### config.mk
export PLATFORM = asap7
export DESIGN_NAME = serial_frame_arbiter
export DESIGN_NICKNAME = d
export VERILOG_FILES = /design/src/rtl/serial_frame_arbiter.sv
export SDC_FILE = /design/constraint.sdc
export NUM_CORES = 1
export LEC_CHECK = 0
export BUFFER_PORTS_ARGS = -buffer_cell BUFx2_ASAP7_75t_R
export CAP_MARGIN = 40
export CORE_MARGIN = 1.5
export CORE_UTILIZATION = 35
export CORNER = BC
export CTS_BUF_LIST = BUFx16f_ASAP7_75t_R
export DETAILED_ROUTE_END_ITERATION = 10
export GPL_ROUTABILITY_DRIVEN = 0
export SLEW_MARGIN = 20
export SYNTH_ARGS = -nofsm -noshare
export SYNTH_HDL_FRONTEND = slang
export SYNTH_SLANG_ARGS = --single-unit
### constraint.sdc
# times in ps, capacitances in fF
create_clock -name clk -period 565 [get_ports clk]
set_clock_uncertainty 20 [all_clocks]
set_input_delay 28.25 -clock clk [delete_from_list [all_inputs] [get_ports clk]]
set_output_delay 28.25 -clock clk [all_outputs]
set_load 5 [all_outputs]
### src/rtl/serial_frame_arbiter.sv
// Round-robin arbiter that picks one of four requesters per frame and serialises it as
// start bit, 2-bit port, 4-bit count, payload (LSB first) and an idle-high gap.
module serial_frame_arbiter #(
    parameter int GAP_BITS = 1,
    parameter int DATA_W   = 15
) (
    input  logic                clk,
    input  logic                rst_n,
    input  logic                clk_en,
    input  logic [3:0]          req,
    input  logic [15:0]         len_flat,
    input  logic [4*DATA_W-1:0] data_flat,
    output logic                serout,
    output logic [3:0]          gnt,
    output logic                busy,
    output logic                done
);

    typedef enum logic [2:0] {
        IDLE  = 3'd0,
        START = 3'd1,
        PORT  = 3'd2,
        CNT   = 3'd3,
        DATA  = 3'd4,
        GAP   = 3'd5
    } state_t;

    localparam logic [3:0] LAST_GAP = 4'(GAP_BITS - 1);

    state_t              r_state;
    logic [1:0]          r_rrPtr;
    logic [1:0]          r_winner;
    logic [3:0]          r_len;
    logic [3:0]          r_bitCnt;
    logic [DATA_W-1:0]   r_shift;

    logic [1:0]          w_pick;
    logic                w_anyReq;
    logic                w_grant;
    logic [3:0]          w_lenSel;
    logic [DATA_W-1:0]   w_dataSel;

    // Scan from the farthest offset down so the nearest set request at/after the pointer wins.
    always_comb begin
        w_pick   = r_rrPtr;
        w_anyReq = 1'b0;
        for (int k = 3; k >= 0; k--) begin
            if (req[r_rrPtr + 2'(k)]) begin
                w_pick   = r_rrPtr + 2'(k);
                w_anyReq = 1'b1;
            end
        end
    end

    always_comb begin
        w_lenSel  = len_flat[3:0];
        w_dataSel = data_flat[DATA_W-1:0];
        case (w_pick)
            2'd0: begin
                w_lenSel  = len_flat[3:0];
                w_dataSel = data_flat[0*DATA_W +: DATA_W];
            end
            2'd1: begin
                w_lenSel  = len_flat[7:4];
                w_dataSel = data_flat[1*DATA_W +: DATA_W];
            end
            2'd2: begin
                w_lenSel  = len_flat[11:8];
                w_dataSel = data_flat[2*DATA_W +: DATA_W];
            end
            default: begin
                w_lenSel  = len_flat[15:12];
                w_dataSel = data_flat[3*DATA_W +: DATA_W];
            end
        endcase
    end

    // Grant is asserted in the deciding cycle so requesters see it at the same edge the frame starts.
    assign w_grant = rst_n && (r_state == IDLE) && clk_en && w_anyReq;
    assign gnt     = w_grant ? (4'b0001 << w_pick) : 4'b0000;
    assign busy    = (r_state != IDLE);
    assign done    = clk_en && (r_state == GAP) && (r_bitCnt == LAST_GAP);

    always_comb begin
        serout = 1'b1;
        case (r_state)
            IDLE:    serout = 1'b1;
            START:   serout = 1'b0;
            PORT:    serout = r_bitCnt[0] ? r_winner[0] : r_winner[1];
            CNT:     serout = r_len[2'd3 - r_bitCnt[1:0]];
            DATA:    serout = r_shift[0];
            GAP:     serout = 1'b1;
            default: serout = 1'b1;
        endcase
    end

    always_ff @(posedge clk or negedge rst_n) begin
        if (!rst_n) begin
            r_state  <= IDLE;
            r_rrPtr  <= 2'd0;
            r_winner <= 2'd0;
            r_len    <= 4'd0;
            r_bitCnt <= 4'd0;
            r_shift  <= '0;
        end else if (clk_en) begin
            case (r_state)
                IDLE: begin
                    if (w_anyReq) begin
                        r_winner <= w_pick;
                        r_len    <= w_lenSel;
                        r_shift  <= w_dataSel;
                        r_rrPtr  <= w_pick + 2'd1;
                        r_bitCnt <= 4'd0;
                        r_state  <= START;
                    end
                end
                START: begin
                    r_bitCnt <= 4'd0;
                    r_state  <= PORT;
                end
                PORT: begin
                    if (r_bitCnt == 4'd1) begin
                        r_bitCnt <= 4'd0;
                        r_state  <= CNT;
                    end else begin
                        r_bitCnt <= r_bitCnt + 4'd1;
                    end
                end
                CNT: begin
                    if (r_bitCnt == 4'd3) begin
                        r_bitCnt <= 4'd0;
                        r_state  <= (r_len != 4'd0) ? DATA : GAP;
                    end else begin
                        r_bitCnt <= r_bitCnt + 4'd1;
                    end
                end
                DATA: begin
                    r_shift <= r_shift >> 1;
                    if (r_bitCnt == r_len - 4'd1) begin
                        r_bitCnt <= 4'd0;
                        r_state  <= GAP;
                    end else begin
                        r_bitCnt <= r_bitCnt + 4'd1;
                    end
                end
                GAP: begin
                    if (r_bitCnt == LAST_GAP) begin
                        r_bitCnt <= 4'd0;
                        r_state  <= IDLE;
                    end else begin
                        r_bitCnt <= r_bitCnt + 4'd1;
                    end
                end
                default: begin
                    r_bitCnt <= 4'd0;
                    r_state  <= IDLE;
                end
            endcase
        end
    end

endmodule

# Word-level counts from Yosys, hierarchy flattened

Index checks and enable logic that the tools add are counted.

Register bits: 30
Output and inout port bits: 7
Word-level logic and storage cells: 87

Add/subtract/negate cells: 7
Magnitude comparators: 5
Equal/unequal tests: 15
Shift operators: 1
Multiplexer cells: 38
Reductions and logical operators: 15

Operator list:

| operator                                                              | number |
|---|---|
| 15-bit one-hot mux with 3 select lines                                | 1 |
| 15-bit one-hot mux with 2 select lines                                | 1 |
| 4-bit two-way mux                                                     | 6 |
| 4-bit one-hot mux with 5 select lines                                 | 1 |
| 3-bit one-hot mux with 6 select lines                                 | 1 |
| 2-bit by 3-bit < comparator with 1-bit output (second input constant) | 5 |
| 15-bit two-way mux                                                    | 1 |
| 3-bit two-way mux                                                     | 5 |
| 4-bit one-hot mux with 3 select lines                                 | 1 |
| 1-bit two-way mux                                                     | 11 |
| 1-bit binary-select mux with 2-bit select                             | 5 |
| 2-bit two-way mux                                                     | 4 |
| 2-bit inequality test (second input constant)                         | 4 |
| 3-bit by 2-bit == test with 1-bit output (second input constant)      | 2 |
| 3-bit == test (second input constant)                                 | 2 |
| 3-bit AND reduction                                                   | 2 |
| 6-bit AND reduction                                                   | 1 |
| 1-bit logical AND                                                     | 5 |
| 2-bit by 1-bit adder with 2-bit output (second input constant)        | 2 |
| 2-bit adder (second input constant)                                   | 2 |
| 4-bit by 1-bit adder with 4-bit output (second input constant)        | 1 |
| 4-bit by 1-bit == test with 1-bit output (second input constant)      | 1 |
| 4-bit by 2-bit == test with 1-bit output (second input constant)      | 1 |
| 4-bit == test                                                         | 1 |
| other kinds (15)                                                      | 15 |

# Longest topological paths before layout

Gate-level depths: netlist (run 1).

Word-level depth: 11
Mapped depth: 10
Mapped depth without buffers: 7

# Worst setup path after synthesis (run 1)

OpenSTA, ideal clock, no wires.

Path kind: reg2reg
Start: reg r_state[1]
End: reg r_rrPtr[1]
Library setup time: 15.4 ps
Data arrival time: 209.4 ps
Required time: 529.6 ps
Slack: 320.2 ps
Stages on the path, launching flop included: 10
Path buffers: 2
Clock period less this slack: 244.8 ps
Cells stage by stage: DFFASRHQNx1 AND2x4 NAND2x2 OA21x2 BUFx6f NAND2x2 AO21x2 BUFx6f OR3x1 OAI21x1

Longest elaborated chain between the ends: 2

Ends and longest elaborated chain:

| element                       | RTL line | text |
|---|---|---|
| start, declared               | 30       | `state_t r_state;` |
| start signal, assigned        | 132      | `r_state <= (r_len != 4'd0) ? DATA : GAP;` |
| 3-bit zero test               | 106      | `case (r_state)` |
| 3-bit AND reduction (no line) | n/a      |  |
| end signal, assigned          | 112      | `r_rrPtr <= w_pick + 2'd1;` |
| end, declared                 | 31       | `logic [1:0] r_rrPtr;` |

Every way passes these cells.
A chain may end at the register's enable or synchronous reset.

# Worst setup path after layout (run 1)

Start: reg r_rrPtr[1]
End: out gnt[2]

Longest elaborated chain between the ends: 9
Elaborated cells on any way between the ends: 22
Classes of those cells: add/sub (3); shift (1); mux (17); reduce/logical (1)

Ends and longest elaborated chain:

| element                                                                          | RTL line | text |
|---|---|---|
| 2-bit adder                                                                      | 48, 49   |  |
| 1-bit binary-select mux with 2-bit select                                        | 48       | `if (req[r_rrPtr + 2'(k)]) begin` |
| 1-bit two-way mux (not written as such)                                          | 48       |  |
| 2-bit two-way mux or 1-bit two-way mux (tied branches) (4 in a row)              | 48       |  |
| 1-bit by 2-bit << shifter with 4-bit output or 1-bit logical AND (tied branches) | 80, 79   |  |
| 4-bit two-way mux (*)                                                            | 80       | `assign gnt = w_grant ? (4'b0001 << w_pick) : 4'b0000;` |
| end, declared                                                                    | 14       | `output logic [3:0] gnt,` |

Every way passes the cells marked *; elsewhere a longest branch is shown, timed or not. The select of a mux whose other input is x is not followed.

==> impl.org, run 1 <==
** Power and ir drop
- Final total power :: slightly below 0.7 mW
- Of the total power, the clock network draws 16.6%.
- Cell internal power was estimated by the tool at between 0.4 and 0.5 mW.
- Of the total power, registers draw 26.4%.
- Switching power as a share of total power :: 40.4%
- For this design the total switching power over the nets is between 0.2 and 0.3 mW.
- Worst IR Drop VDD :: ~0.0041 V
- In this run the static leakage power is between 20 and 30 nW.
- Part of the total power dissipated in combinational logic :: 56.9%
- In this run the power density over the cells is 14600 nW/µm².

** GRT
- The first global-routing pass estimated approximately 1500 µm of wire.
- Overflow after GRT :: 0
- Total track usage :: under 10%
- The via count of the first global-routing pass is between 3000 and 4000.
- Entering global routing, the biggest net connects 35 pins.

** Clocking
- TritonCTS built the clock tree.
- Number of buffers added by the clock tree synthesis step :: 5
- Setup repair bufs after CTS :: 0
- The H-tree was split into 2 levels.
- Clock Sinks :: 30
- The clock reaches the later pin of the worst-skew pair after slightly above 30 ps.
- The tree is rooted in a BUFx16f_ASAP7_75t_R.
- Clk buf depth :: 2
- After clock tree synthesis, the clock-pin slew on the worst setup and hold paths is between 7 and 8 ps.

** Placement
- Sum of net half-perimeters after detailed placement :: approximately 800 µm
- Number of port buffers :: between 80 and 90
- Setup WS pre-CTS :: between 200 and 300 ps
- # placed instances :: approximately 470

** Route
- M3 wire length :: about 420 µm
- Number of search-and-repair iterations in the first detailed-routing pass :: 4
- Via-per-instance ratio :: about 6.8
- After detailed routing, the M4 layer carries between 100 and 150 µm of wire.
- The detailed router finished its first iteration with a little under 100 violations.
- Drt total wl :: 997 µm
- Routed length on M2 :: about 400 µm
- The count of nets left with antenna violations once routing finished came out at 0.
- Mean routed wirelength per cell :: around 2.1 µm
- The routed layout has 3285 vias.
- Total DRC errors in the routed layout :: 0

** Timing
- Setup violations remaining at the end of the flow were counted as 0.
- Maximum clock frequency :: between 3 and 4 GHz
- Relative max-transition margin :: between 50 and 60%
- Setup repair after global routing left no endpoint under its margin.
- Final Hold Fails :: 0
- Setup slack on the critical path of the routed design comes to between 200 and 250 ps.
- Summed over all failing endpoints, the final setup total negative slack is 0 ps.
- Slew @ Worst Pin :: 143 ps
- Min Clock Period, post-route :: 326 ps
- Crit share post-route :: 57.8%
- The count of final max-slew check failures came to 0.

** Die
- The die is about 13 µm wide.
- The die is between 10 and 15 µm tall.
- Once the floorplan was initialized, standard cells occupied a little over a third of the core.
- Boundary pin count :: 90
- The core region is approximately 100 µm².
- Area of the die :: between 150 and 200 µm²
- The floorplan has 37 rows.

** Job
- Max-cap violations :: 0

** Setup path
- The critical path is of the flop to output pin type.
- STA puts the critical path data arrival time at approximately 280 ps.
- Req. time, crit path :: roughly 520 ps
- STA classifies the critical path startpoint as a flop.
- Critical path capture point type :: output pin
- Largest fanout of any net on the critical path :: 28

** Yosys
- Distinct cell type count after synthesis :: 31
- Number of storage elements in the synthesis netlist :: 30
- The synthesized netlist occupies a cell area of about 37 µm².
- Fraction of the yosys area taken by sequential cells :: a little under a third
- Ys flop type :: DFFASRHQNx1_ASAP7_75t_R
- Post-synth ARST share :: between 90% and 100%
- For this run, the number of Yosys warnings is 1.
- Mean instance size in the synthesized netlist :: 0.126 µm²
- Counting every instance in the synthesized netlist gives 295.

** Final layout
- The area growth from synthesis to layout is 28.4%.
- The net count of the finished layout is approximately 490.
- Non-filler cells, final :: 482
- Filler instances :: approximately 610
- Of the cells placed in the final design, the portion with a size suffix greater than 1 is 42.6%.
- The repair_antennas step left the layout with diodes totalling 0.

** Worst hold path
- The worst hold path belongs to the class input pin to async pin.

** Run status
- The run finished with clean final reports.
-- path summary, 6_finish.rpt --
| check | from | endpoint | slack (ps) | depth (start not counted) |
|---|---|---|---|---|
| min reg2reg | r_shift[4] | r_shift[4] | 19 | 1 |
| min | rst_n | r_len[0] | 4 | 2 |
| max | r_rrPtr[1] | gnt[2] | 239 | 6 |
| max in group asynchronous | rst_n | r_shift[10] | 494 | 2 |
| max reg2reg | r_state[0] | r_rrPtr[1] | 272 | 7 |
| min in group clk | data_flat[57] | r_shift[12] | 6 | 3 |
-- layout make-up --
type / instances / area (µm²) / share of cell area, %
tap: 74 / 2.16 / 4.51
inverter: 22 / 0.962 / 2.01
timing repair buffer: 97 / 7.14 / 14.9
clock buffer: 5 / 1.60 / 3.36
clock inverter: 2 / 0.0875 / 0.183
multi-input combinational: 222 / 23.2 / 48.4
sequential: 30 / 11.4 / 23.8
tie: 30 / 1.31 / 2.75
-- cell families (layout without fill, tap and decap cells) --
group / after synthesis / in the layout / share of synthesized area, %
compound gates: 124 / 124 / 37.5
simple gates: 94 / 94 / 23.0
flops: 30 / 30 / 30.6
buf+inv: 42 / 126 / 7.09
other cells: 1 / 30 / 0.118
xor+xnor: 4 / 4 / 1.72
-- flip-flops by register name (all words and copies together) (netlist names) --
signal and flops:
r_state 3, r_winner 2, r_bitCnt 4, r_len 4
r_shift 15, r_rrPtr 2
-- power groups by stage --
| stage | clock, mW | combinational, mW | sequential [mW] |
|---|---|---|---|
| 4_1_cts | 0.117 | 0.396 | 0.184 |
| 3_3_place_gp | 0 | 0.390 | 0.185 |
| 5_1_grt | 0.119 | 0.415 | 0.187 |
| 3_5_place_dp | 0 | 0.394 | 0.185 |
| 6_report | 0.116 | 0.396 | 0.184 |
| 2_1_floorplan | 0 | 0.371 | 0.165 |
-- synthesized netlist by cell type (all sizes together) (2+ instances only) --
| master | count | area (µm²) |
|---|---|---|
| OA211 | 6 | 0.700 |
| BUF | 20 | 1.68 |
| OAI22 | 6 | 0.875 |
| NAND2 | 16 | 1.52 |
| OA222 | 4 | 0.700 |
| OR3 | 13 | 1.14 |
| AOI21 | 7 | 0.816 |
| AND4 | 9 | 0.919 |
| OA21 | 15 | 1.53 |
| XNOR2 | 2 | 0.321 |
| OAI21 | 4 | 0.467 |
| AOI22 | 2 | 0.292 |
| AND2 | 35 | 3.12 |
| OR2 | 3 | 0.262 |
| DFFASRHQN | 30 | 11.4 |
| AND3 | 11 | 0.962 |
| NOR2 | 6 | 0.525 |
| XOR2 | 2 | 0.321 |
| INV | 22 | 0.962 |
| AO21 | 53 | 4.65 |
| AO221 | 4 | 0.583 |
| AOI221 | 6 | 1.22 |
| AO32 | 15 | 1.75 |
-- critical path, stage by stage (launching register included) --
cell and delay [ps]:
DFFASRHQNx1_ASAP7_75t_R 52, INVx1_ASAP7_75t_R 18, AO221x1_ASAP7_75t_R 22, AO21x1_ASAP7_75t_R 71, AND2x2_ASAP7_75t_R 40, AND3x1_ASAP7_75t_R 21
BUFx2_ASAP7_75t_R 20
-- layer usage --
layer	GRT usage (%)	up-vias	part of all wire, %
M4	3.42	42	12
M1	-	1282	-
M2	15.3	1729	40
M7	0	-	0
M5	2.42	0	4.9
M3	11.7	232	42
M6	0	0	0
-- layout by cell type, fill, tap and decap left out --
| master | instances |
|---|---|
| AO221x1_ASAP7_75t_R | 4 |
| OA222x2_ASAP7_75t_R | 4 |
| OR2x2_ASAP7_75t_R | 3 |
| NAND2x2_ASAP7_75t_R | 2 |
| OAI22x1_ASAP7_75t_R | 6 |
| BUFx2_ASAP7_75t_R | 96 |
| TIEHIx1_ASAP7_75t_R | 30 |
| AND4x1_ASAP7_75t_R | 9 |
| BUFx6f_ASAP7_75t_R | 1 |
| XOR2x2_ASAP7_75t_R | 2 |
| OA22x2_ASAP7_75t_R | 1 |
| INVx1_ASAP7_75t_R | 24 |
| OA21x2_ASAP7_75t_R | 15 |
| NAND2x1_ASAP7_75t_R | 14 |
| AO21x2_ASAP7_75t_R | 1 |
| AO211x2_ASAP7_75t_R | 1 |
| AND3x1_ASAP7_75t_R | 11 |
| DFFASRHQNx1_ASAP7_75t_R | 30 |
| BUFx16f_ASAP7_75t_R | 5 |
| AO21x1_ASAP7_75t_R | 52 |
| OR3x1_ASAP7_75t_R | 13 |
| AOI221x1_ASAP7_75t_R | 6 |
| NOR2x1_ASAP7_75t_R | 6 |
| AND2x2_ASAP7_75t_R | 34 |
| AOI22x1_ASAP7_75t_R | 2 |
| OA211x2_ASAP7_75t_R | 6 |
| AND2x4_ASAP7_75t_R | 1 |
| AO32x1_ASAP7_75t_R | 15 |
| OAI21x1_ASAP7_75t_R | 4 |
| OR4x1_ASAP7_75t_R | 1 |
| AOI21x1_ASAP7_75t_R | 7 |
| XNOR2x2_ASAP7_75t_R | 2 |
-- what timing repair did --
action,CTS,global route
endpoints found under the hold margin,25,0
gates resized for setup,0,0
hold buffers,7,0
-- per-stage QoR --
stage,utilization [%],hold slack [ps],cell area (µm²)
after floorplan,-,-8.65,38.5
after global placement,44.3,18.4,45.4
after detailed placement,44.5,18.5,45.6
after CTS,46.6,5.47,47.8
after global routing,46.6,4.88,47.8
final,46.6,3.60,47.8
(Power assumes the default switching activity.)
==> inputs of run 2 (changes only) <==
==> constraint.sdc (replaced) <==
# times in ps, capacitances in fF
create_clock -name clk -period 300 [get_ports clk]
set_clock_uncertainty 20 [all_clocks]
set_input_delay 15 -clock clk [delete_from_list [all_inputs] [get_ports clk]]
set_output_delay 15 -clock clk [all_outputs]
set_load 5 [all_outputs]
==> run 2 against run 1 <==
  * Largest cell class unchanged
  * Highest routed layer unchanged
  * Non-clock buffer count up 44
  * Critical path depth up 1
  * Via count up 8.7%
  * Register-to-register slack worse by 240 ps
  * Count of clock-buffer cells in the layout unchanged
  * Clock power up 89%
  * Sequential cell count unchanged
  * Core utilization up 3.2 points
  * Global-route usage up 0.56 points
  * Final cell count up 9.1%
==> impl.org, run 2 (synthesis results as in run 1) <==
** GRT
- Global-route wire length before repair :: around 1700 µm
- Entering global routing, the biggest net connects 31 pins.
- Via count of the first global-routing pass :: 3395
- Across every metal layer, demand over resource in global routing totals approximately 7.2%.
- After global routing the overflow that remains totals 0.

** Setup path
- Across all register-to-register paths, the minimum setup slack is roughly 27 ps.
- Worst flop-to-flop path endpoint :: r_shift[2]
- The number of cells on the worst reg-to-reg path is 8.
- For the worst setup path, the data arrival time is roughly 260 ps.
- Critical path capture point type :: output pin
- Last element of the critical path :: gnt[2]
- Along the worst path, the maximum fanout reaches 11.
- Setup Crit Path Kind :: flop to output pin
- Crit path launch type :: flop
- At the worst endpoint, the required time is 265 ps.
- The critical path starts at r_rrPtr[1].
- The worst register-to-register path begins at r_rrPtr[1].

** Clocking
- # H-tree levels :: 2
- In this run the clock root is driven by a BUFx16f_ASAP7_75t_R.
- Hold_buf cts :: 44
- Clk Latency, worst-skew pair :: roughly 31 ps
- After clock tree synthesis, the repair step resized 0 gates.
- Clock-pin slew was measured on the worst setup and hold paths at approximately 7.2 ps.
- Clock Sinks :: 30
- Clk buf depth :: 2
- Clock tree synthesis inserted a total of 5 buffers.
- TritonCTS built the clock tree.
- Setup repair bufs after CTS :: 0

** Worst hold path
- Path class of the lowest-slack min-delay path :: input pin to flop

** Route
- The first detailed-routing pass ran for 4 iterations.
- Mean routed wirelength per cell :: 2.02 µm
- Dividing the detail-routed via count by the number of cells gives 6.79.
- For this block, the initial DRC count from the detailed router was ~150.
- Number of nets still failing antenna checks after routing :: 0
- Overall via count from detail_route :: about 3600
- Drt total wl :: 1060 µm
- Total DRC errors in the routed layout :: 0

** Timing
- Setup violations remaining at the end of the flow were counted as 0.
- At the pin with the least slew margin, the transition time is 102 ps.
- Post-Route Setup TNS :: 0 ps
- The clock period could shrink to 292 ps.
- In the finished design, the share of the clock period the worst path needs comes to between 90% and 100%.
- The count of final max-slew check failures was 0.
- The number of hold-slack violations in the final timing report came to 0.
- Maximum clock frequency :: between 3 and 4 GHz
- Unrepaired setup endpoints after global routing :: no
- The worst pin sits at a relative slew slack of between 60% and 70%.

** Final layout
- The largest registers in the layout are r_shift x15, r_bitCnt x4, r_len x4.
- Relative area change from synthesis to final layout :: 37.3%
- Number of flip-flops in the largest register :: 15
- In the layout the commonest cells are BUFx2_ASAP7_75t_R (133), AO21x1_ASAP7_75t_R (52), AND2x2_ASAP7_75t_R (34).
- In the final layout, the share of cells above drive strength 1 is 48.2%.
- 0 antenna diodes ended up in the layout.
- The final layout contains between 500 and 600 nets.
- Fraction of the core area covered by cells at the end of the flow :: about half
- Leaving out fill and tap cells, the most frequent cell in the layout is BUFx2_ASAP7_75t_R.
- Largest register by flop count :: r_shift

** Power and ir drop
- Net switching is 39.5% of the power.
- The share of total power dissipated in the clock network is between 15 and 20%.
- In this run the power density over the cells is ~27000 nW/µm².
- In this run the static leakage power is ~27 nW.
- Combinational logic is responsible for about three fifths of the overall power.
- Cell internal power was estimated by the tool at 0.846 mW.
- Sequential cells burn about 23% of the power.
- Summed over all nets, the switching power comes to 0.553 mW.
- Across the VDD grid, the largest voltage drop is about 0.008 V.

** Run status
- Result of the run :: finished, final reports clean

** Placement
- Sum of net half-perimeters after detailed placement :: between 800 and 900 µm
- Buffers placed on the I/O ports in this run total 89.

** Die
- Boundary pin count :: 90
- Area of the core region :: about 100 µm²
- Measured along the x axis, the die boundary spans about 13 µm.
- Row generation in the floorplan step produced 37 rows.
- The die covers 177 µm².
- Initial cell density of the core :: approximately 36%
- Vertical die dimension :: between 10 and 15 µm

** Job
- Across the run, the number of max-cap violations was 0.
run 2: cell count changes in the layout (fill, tap and decap cells not counted), sizes merged:
| cell | previous run | this run |
|---|---|---|
| BUF | 102 | 146 |
run 2: layout make-up:
class                           count  area, µm²
Inverter                           22      0.962
Clock inverter                      2     0.0875
Sequential cell                    30       11.4
Tap cell                           74       2.16
Multi-Input combinational cell    222       23.2
Tie cell                           30       1.31
Fill cell                         572       51.4
Clock buffer                        5       1.60
Timing Repair Buffer              141       10.5
run 2: worst min path at each step:
| stage | start | endpoint | cells after the start |
|---|---|---|---|
| 3_3_place_gp | data_flat[21] | r_shift[6] | 3 |
| 6_report | data_flat[6] | r_shift[6] | 5 |
| 3_5_place_dp | data_flat[24] | r_shift[9] | 3 |
| 5_1_grt | data_flat[38] | r_shift[8] | 4 |
| 2_1_floorplan | rst_n | r_bitCnt[0] | 0 |
| 4_1_cts | data_flat[1] | r_shift[1] | 5 |
run 2: layer usage:
layer | wire (µm) | vias up | track usage, % | share of wire (%)
M6 | 0 | 0 | 0 | 0
M1 | - | 1370 | - | -
M4 | 117 | 43 | 2.82 | 11
M7 | 0 | - | 0 | 0
M5 | 50 | 0 | 2.44 | 4.7
M2 | 410 | 1907 | 16.3 | 39
M3 | 486 | 251 | 13.7 | 46
run 2: stage by stage:
step           power [mW]  setup WS [ps]  std cells  hold WS [ps]  area [µm²]
2_1_floorplan        1.01           55.2        324         -21.9        38.5
3_3_place_gp         1.11           46.3        475          13.2        46.2
3_5_place_dp         1.11           43.8        475          13.6        46.2
4_1_cts              1.40           10.7        526          2.17        51.1
5_1_grt              1.45          0.719        526          3.03        51.1
6_report             1.40           7.85        526          3.68        51.1
run 2: critical path, stage by stage (launching register included):
cell and delay [ps]:
DFFASRHQNx1_ASAP7_75t_R 51, INVx1_ASAP7_75t_R 19, OA211x2_ASAP7_75t_R 24, AOI21x1_ASAP7_75t_R 17, NAND2x1_ASAP7_75t_R 40, AND2x2_ASAP7_75t_R 31, AND3x1_ASAP7_75t_R 21, BUFx2_ASAP7_75t_R 20
run 2: power groups by stage:
stage | combinational [mW] | sequential, mW | clock, mW
2_1_floorplan | 0.699 | 0.310 | 0
3_3_place_gp | 0.781 | 0.324 | 0
3_5_place_dp | 0.783 | 0.325 | 0
4_1_cts | 0.852 | 0.323 | 0.221
5_1_grt | 0.895 | 0.327 | 0.226
6_report | 0.857 | 0.323 | 0.219
==> inputs of run 3 (changes only) <==
--- a/config.mk
+++ b/config.mk
@@ -5,9 +5,9 @@
 export SDC_FILE = /design/constraint.sdc
 export NUM_CORES = 1
 export LEC_CHECK = 0
+export ABC_AREA = 1
 export BUFFER_PORTS_ARGS = -buffer_cell BUFx2_ASAP7_75t_R
 export CAP_MARGIN = 40
-export CORE_MARGIN = 1.5
 export CORE_UTILIZATION = 35
 export CORNER = BC
 export CTS_BUF_LIST = BUFx16f_ASAP7_75t_R
==> run 3 against run 2 <==
  * The run now ends with negative setup slack unresolved
  * Global-route usage is 0.76 points higher
  * Count of clock-buffer cells in the layout did not move
  * Cell area grew 23%
  * Combinational power increased by 100%
  * First-iteration DRC count fell by 64%
  * Die area up 1.9%
  * Clock power rose by 4%
  * Non-clock buffer count rose by 30
  * Register-to-register slack got worse by 29 ps
  * Largest power group unchanged
  * Power increased by 61%
  * Sequential power shrank 4%
  * Highest routed layer unchanged
==> impl.org, run 3 <==
** Power and ir drop
- Total power divided by cell area :: between 30000 and 40000 nW/µm²
- LEAKAGE :: 35.4 nW
- The worst-case IR drop observed on VDD is slightly below 0.01 V.

** Setup path
- The worst setup path is launched from a flop.
- Worst setup path startpoint :: r_rrPtr[0]
- The startpoint identified for the worst register-to-register timing path is r_rrPtr[0].
- Critical path capture point type :: flop
- Largest fanout of any net on the critical path :: 12
- Worst EP arrival :: about 300 ps
- Data on the critical path is required at its endpoint by between 200 and 300 ps.
- Setup Crit Path Kind :: flop to flop

** Timing
- Setup violations remaining at the end of the flow were counted as 2.
- In this run the tightest slew margin relative to its limit is ~66%.
- The number of hold-slack violations in the final timing report was 0.
- Min Clock Period, post-route :: between 300 and 400 ps
- The final critical path takes up 101% of the cycle.
- Maximum clock frequency :: between 3 and 4 GHz
- Unrepaired setup endpoints after global routing :: yes
- Once routing completed, OpenROAD measured the worst setup slack at -1.63 ps.
- Max-slew violation count :: 0
- For the pin with the worst max-slew slack, the measured transition is approximately 110 ps.

** Final layout
- Largest register by flop count :: r_shift
- Antenna fix cells :: 0
- Relative area change from synthesis to final layout :: 37.1%
- The library cell used most frequently in the layout, excluding fill and tap cells, is BUFx2_ASAP7_75t_R.
- Number of flip-flops in the largest register :: 15
- Registers with the most flip-flops :: r_shift x15, r_bitCnt x4, r_len x4
- The library cells used most frequently in the layout, excluding fill and tap cells, are BUFx2_ASAP7_75t_R (143), NAND2x1_ASAP7_75t_R (68), OAI21x1_ASAP7_75t_R (54).
- The multi-input combinational cells in the finished layout cover a total of between 30 and 40 µm².
- NumNets Final :: between 600 and 700
- Fraction of the core area covered by cells at the end of the flow :: between 40 and 50%
- Filler instances :: between 700 and 800
- Share of post-route cells with drive strength above 1 :: 39.6%
- Area taken by flip-flops and latches :: ~11 µm²

** Yosys
- Yosys warnings :: 1
- Post-synthesis cell area :: about 46 µm²
- Mean instance size in the synthesized netlist :: 0.118 µm²
- Among all cell types in the netlist, the one instantiated most often is NAND2x1_ASAP7_75t_R.
- In this run, distinct cell masters in the synthesized netlist total 31.
- Summed over all instances, the cell type with the most area after synthesis is DFFASRHQNx1_ASAP7_75t_R.
- Synthesis handed over a netlist of about 390 instances.
- The synthesized design contains 30 register bits.
- Fraction of the yosys area taken by sequential cells :: 24.8%
- By count the netlist is led by NAND2x1_ASAP7_75t_R (68), OAI21x1_ASAP7_75t_R (54), AO21x1_ASAP7_75t_R (49).
- For this run, the leading register cell type out of synthesis is DFFASRHQNx1_ASAP7_75t_R.
- Post-synth ARST share :: 100%
- Synth top area share :: between 20% and 30%
- Cells taking the most area after synthesis :: DFFASRHQNx1_ASAP7_75t_R (25%), OAI21x1_ASAP7_75t_R (14%), NAND2x1_ASAP7_75t_R (13%), AO21x1_ASAP7_75t_R (9.4%), NOR3x1_ASAP7_75t_R (5.6%)

** Route
- Drt total wl :: approximately 1200 µm
- Via-per-instance ratio :: between 6 and 7
- After detailed routing, the number of remaining DRC violations is 0.
- After the first detailed-routing iteration, the DRC count stood at 54.
- The count of nets left with antenna violations once routing finished came out at 0.
- Number of search-and-repair iterations in the first detailed-routing pass :: 2
- Dividing the detail-routed wire length by the instance count gives roughly 1.7 µm.
- The routed layout has 4061 vias.

** GRT
- Entering global routing, the biggest net connects 31 pins.
- The first global-routing pass estimated around 1800 µm of wire.
- The via count of the first global-routing pass came to about 4000.
- Overflow after GRT :: 0
- Total track usage :: between 7 and 8%

** Clocking
- Clk Latency, worst-skew pair :: ~32 ps
- In this run the number of H-tree levels came out at 2.
- Number of buffers added by the clock tree synthesis step :: 5
- Clock Sinks :: 30
- TritonCTS built the clock tree.
- Clock-pin slew was measured on the worst setup and hold paths at about 8 ps.
- Counting along the longest clock path gives a buffer depth of 2.
- Clock tree synthesis selected as its root buffer the cell BUFx16f_ASAP7_75t_R.

** Run status
- The flow ran to the end, but the final reports show violations.
- Failing checks :: negative setup slack

** Die
- From bottom edge to top edge, the die measures between 10 and 15 µm.
- Area of the die :: approximately 180 µm²
- In this run the standard cell core region covers 129 µm².
- Once the floorplan was initialized, standard cells occupied 35.4% of the core.
- Placement row count :: 42
- In this run the horizontal extent of the chip is around 13 µm.
- During I/O placement, the number of pins put on the boundary was 90.

** Worst hold path
- In this run the most critical hold path is launched from len_flat[5].
- The worst hold path belongs to the class input pin to flop.

** Placement
- Sum of net half-perimeters after detailed placement :: slightly below 900 µm
- Timing analysis after detailed placement gives a worst setup slack of 8.68 ps.
- Port buffering added 89 buffers.

** Job
- Max-cap violations :: 0
-- run 3: changes by cell type after synthesis, sizes merged, moves of 8 or more --
cell,before,now
AO32,15,0
AND2,35,26
AND4,9,0
NOR3,0,16
OR3,13,0
NOR2,6,27
INV,22,43
OAI21,4,54
OA21,15,7
NAND2,16,69
-- run 3: layer usage --
| layer | vias up | track usage [%] | part of all wire (%) | wire [µm] |
|---|---|---|---|---|
| M3 | 209 | 16.0 | 48 | 554 |
| M6 | 0 | 0 | 0 | 0 |
| M1 | 1622 | - | - | - |
| M5 | 0 | 2.97 | 6.1 | 71 |
| M7 | - | 0 | 0 | 0 |
| M2 | 2156 | 17.4 | 38 | 436 |
| M4 | 74 | 2.44 | 8.1 | 94 |
-- run 3: report_power, final --
group	internal, mW	total, mW	leakage (nW)	switching, mW
clock	0.154	0.227	1.71	0.0729
sequential	0.239	0.311	3.35	0.0715
combinational	0.773	1.72	30.4	0.946
-- run 3: layout make-up --
type | instances | area share, %
Clock buffer | 5 | 2.56
Clock inverter | 3 | 0.256
Inverter | 43 | 3.11
Multi-Input combinational cell | 296 | 48.6
Sequential cell | 30 | 18.1
Tap cell | 84 | 3.90
Tie cell | 30 | 2.09
Timing Repair Buffer | 171 | 21.4
-- run 3: worst paths after layout --
kind                               end  slack (ps)  depth (start not counted)
min                           r_len[1]           3                          5
min reg2reg                r_shift[14]          20                          1
min in group asynchronous   r_shift[7]          13                          3
max                         r_shift[7]          -2                         15
max reg2reg                 r_shift[7]          -2                         15
max in group asynchronous   r_shift[9]         222                          3
-- run 3: worst max-delay path, cell delays in order, from the launching register on --
cell                     delay (ps)
DFFASRHQNx1_ASAP7_75t_R          41
BUFx6f_ASAP7_75t_R               21
XOR2x1_ASAP7_75t_R               24
BUFx3_ASAP7_75t_R                17
OAI21x1_ASAP7_75t_R               6
NAND2x1_ASAP7_75t_R               8
NAND2x1_ASAP7_75t_R              18
NAND3x1_ASAP7_75t_R              12
BUFx3_ASAP7_75t_R                19
AOI21x1_ASAP7_75t_R              17
BUFx6f_ASAP7_75t_R               21
NAND2x1_ASAP7_75t_R              10
NAND2x1_ASAP7_75t_R              11
NOR3x1_ASAP7_75t_R               11
OAI21x1_ASAP7_75t_R              10
BUFx2_ASAP7_75t_R                14
-- run 3: kinds of logic after synthesis --
logic type	after synthesis	synth area share [%]
AO/OA/AOI/OAI	128	29.5
XOR/XNOR	6	2.13
buffers and inverters	62	8.47
flip-flops	30	24.8
other	1	0.0955
AND/OR/NAND/NOR	162	35.0
-- run 3: repair_timing --
action	CTS	global route
setup endpoints to repair	3	16
endpoints found under the hold margin	49	0
gates resized for setup	4	4
setup buffers	11	0
pin swaps	3	2
hold buffers	58	0
-- run 3: metrics by stage --
stage / total power [mW] / std cells / setup TNS (ps) / instance area (µm²) / hold slack (ps)
floorplan: 1.66 / 418 / 0 / 47.0 / -21.9
global placement: 1.82 / 585 / 0 / 55.5 / 10.7
detailed placement: 1.83 / 585 / 0 / 55.5 / 11.1
CTS: 2.26 / 662 / 0 / 62.7 / 1.57
global route: 2.35 / 662 / -76.3 / 62.8 / 2.66
finish: 2.26 / 662 / -3.03 / 62.8 / 2.95
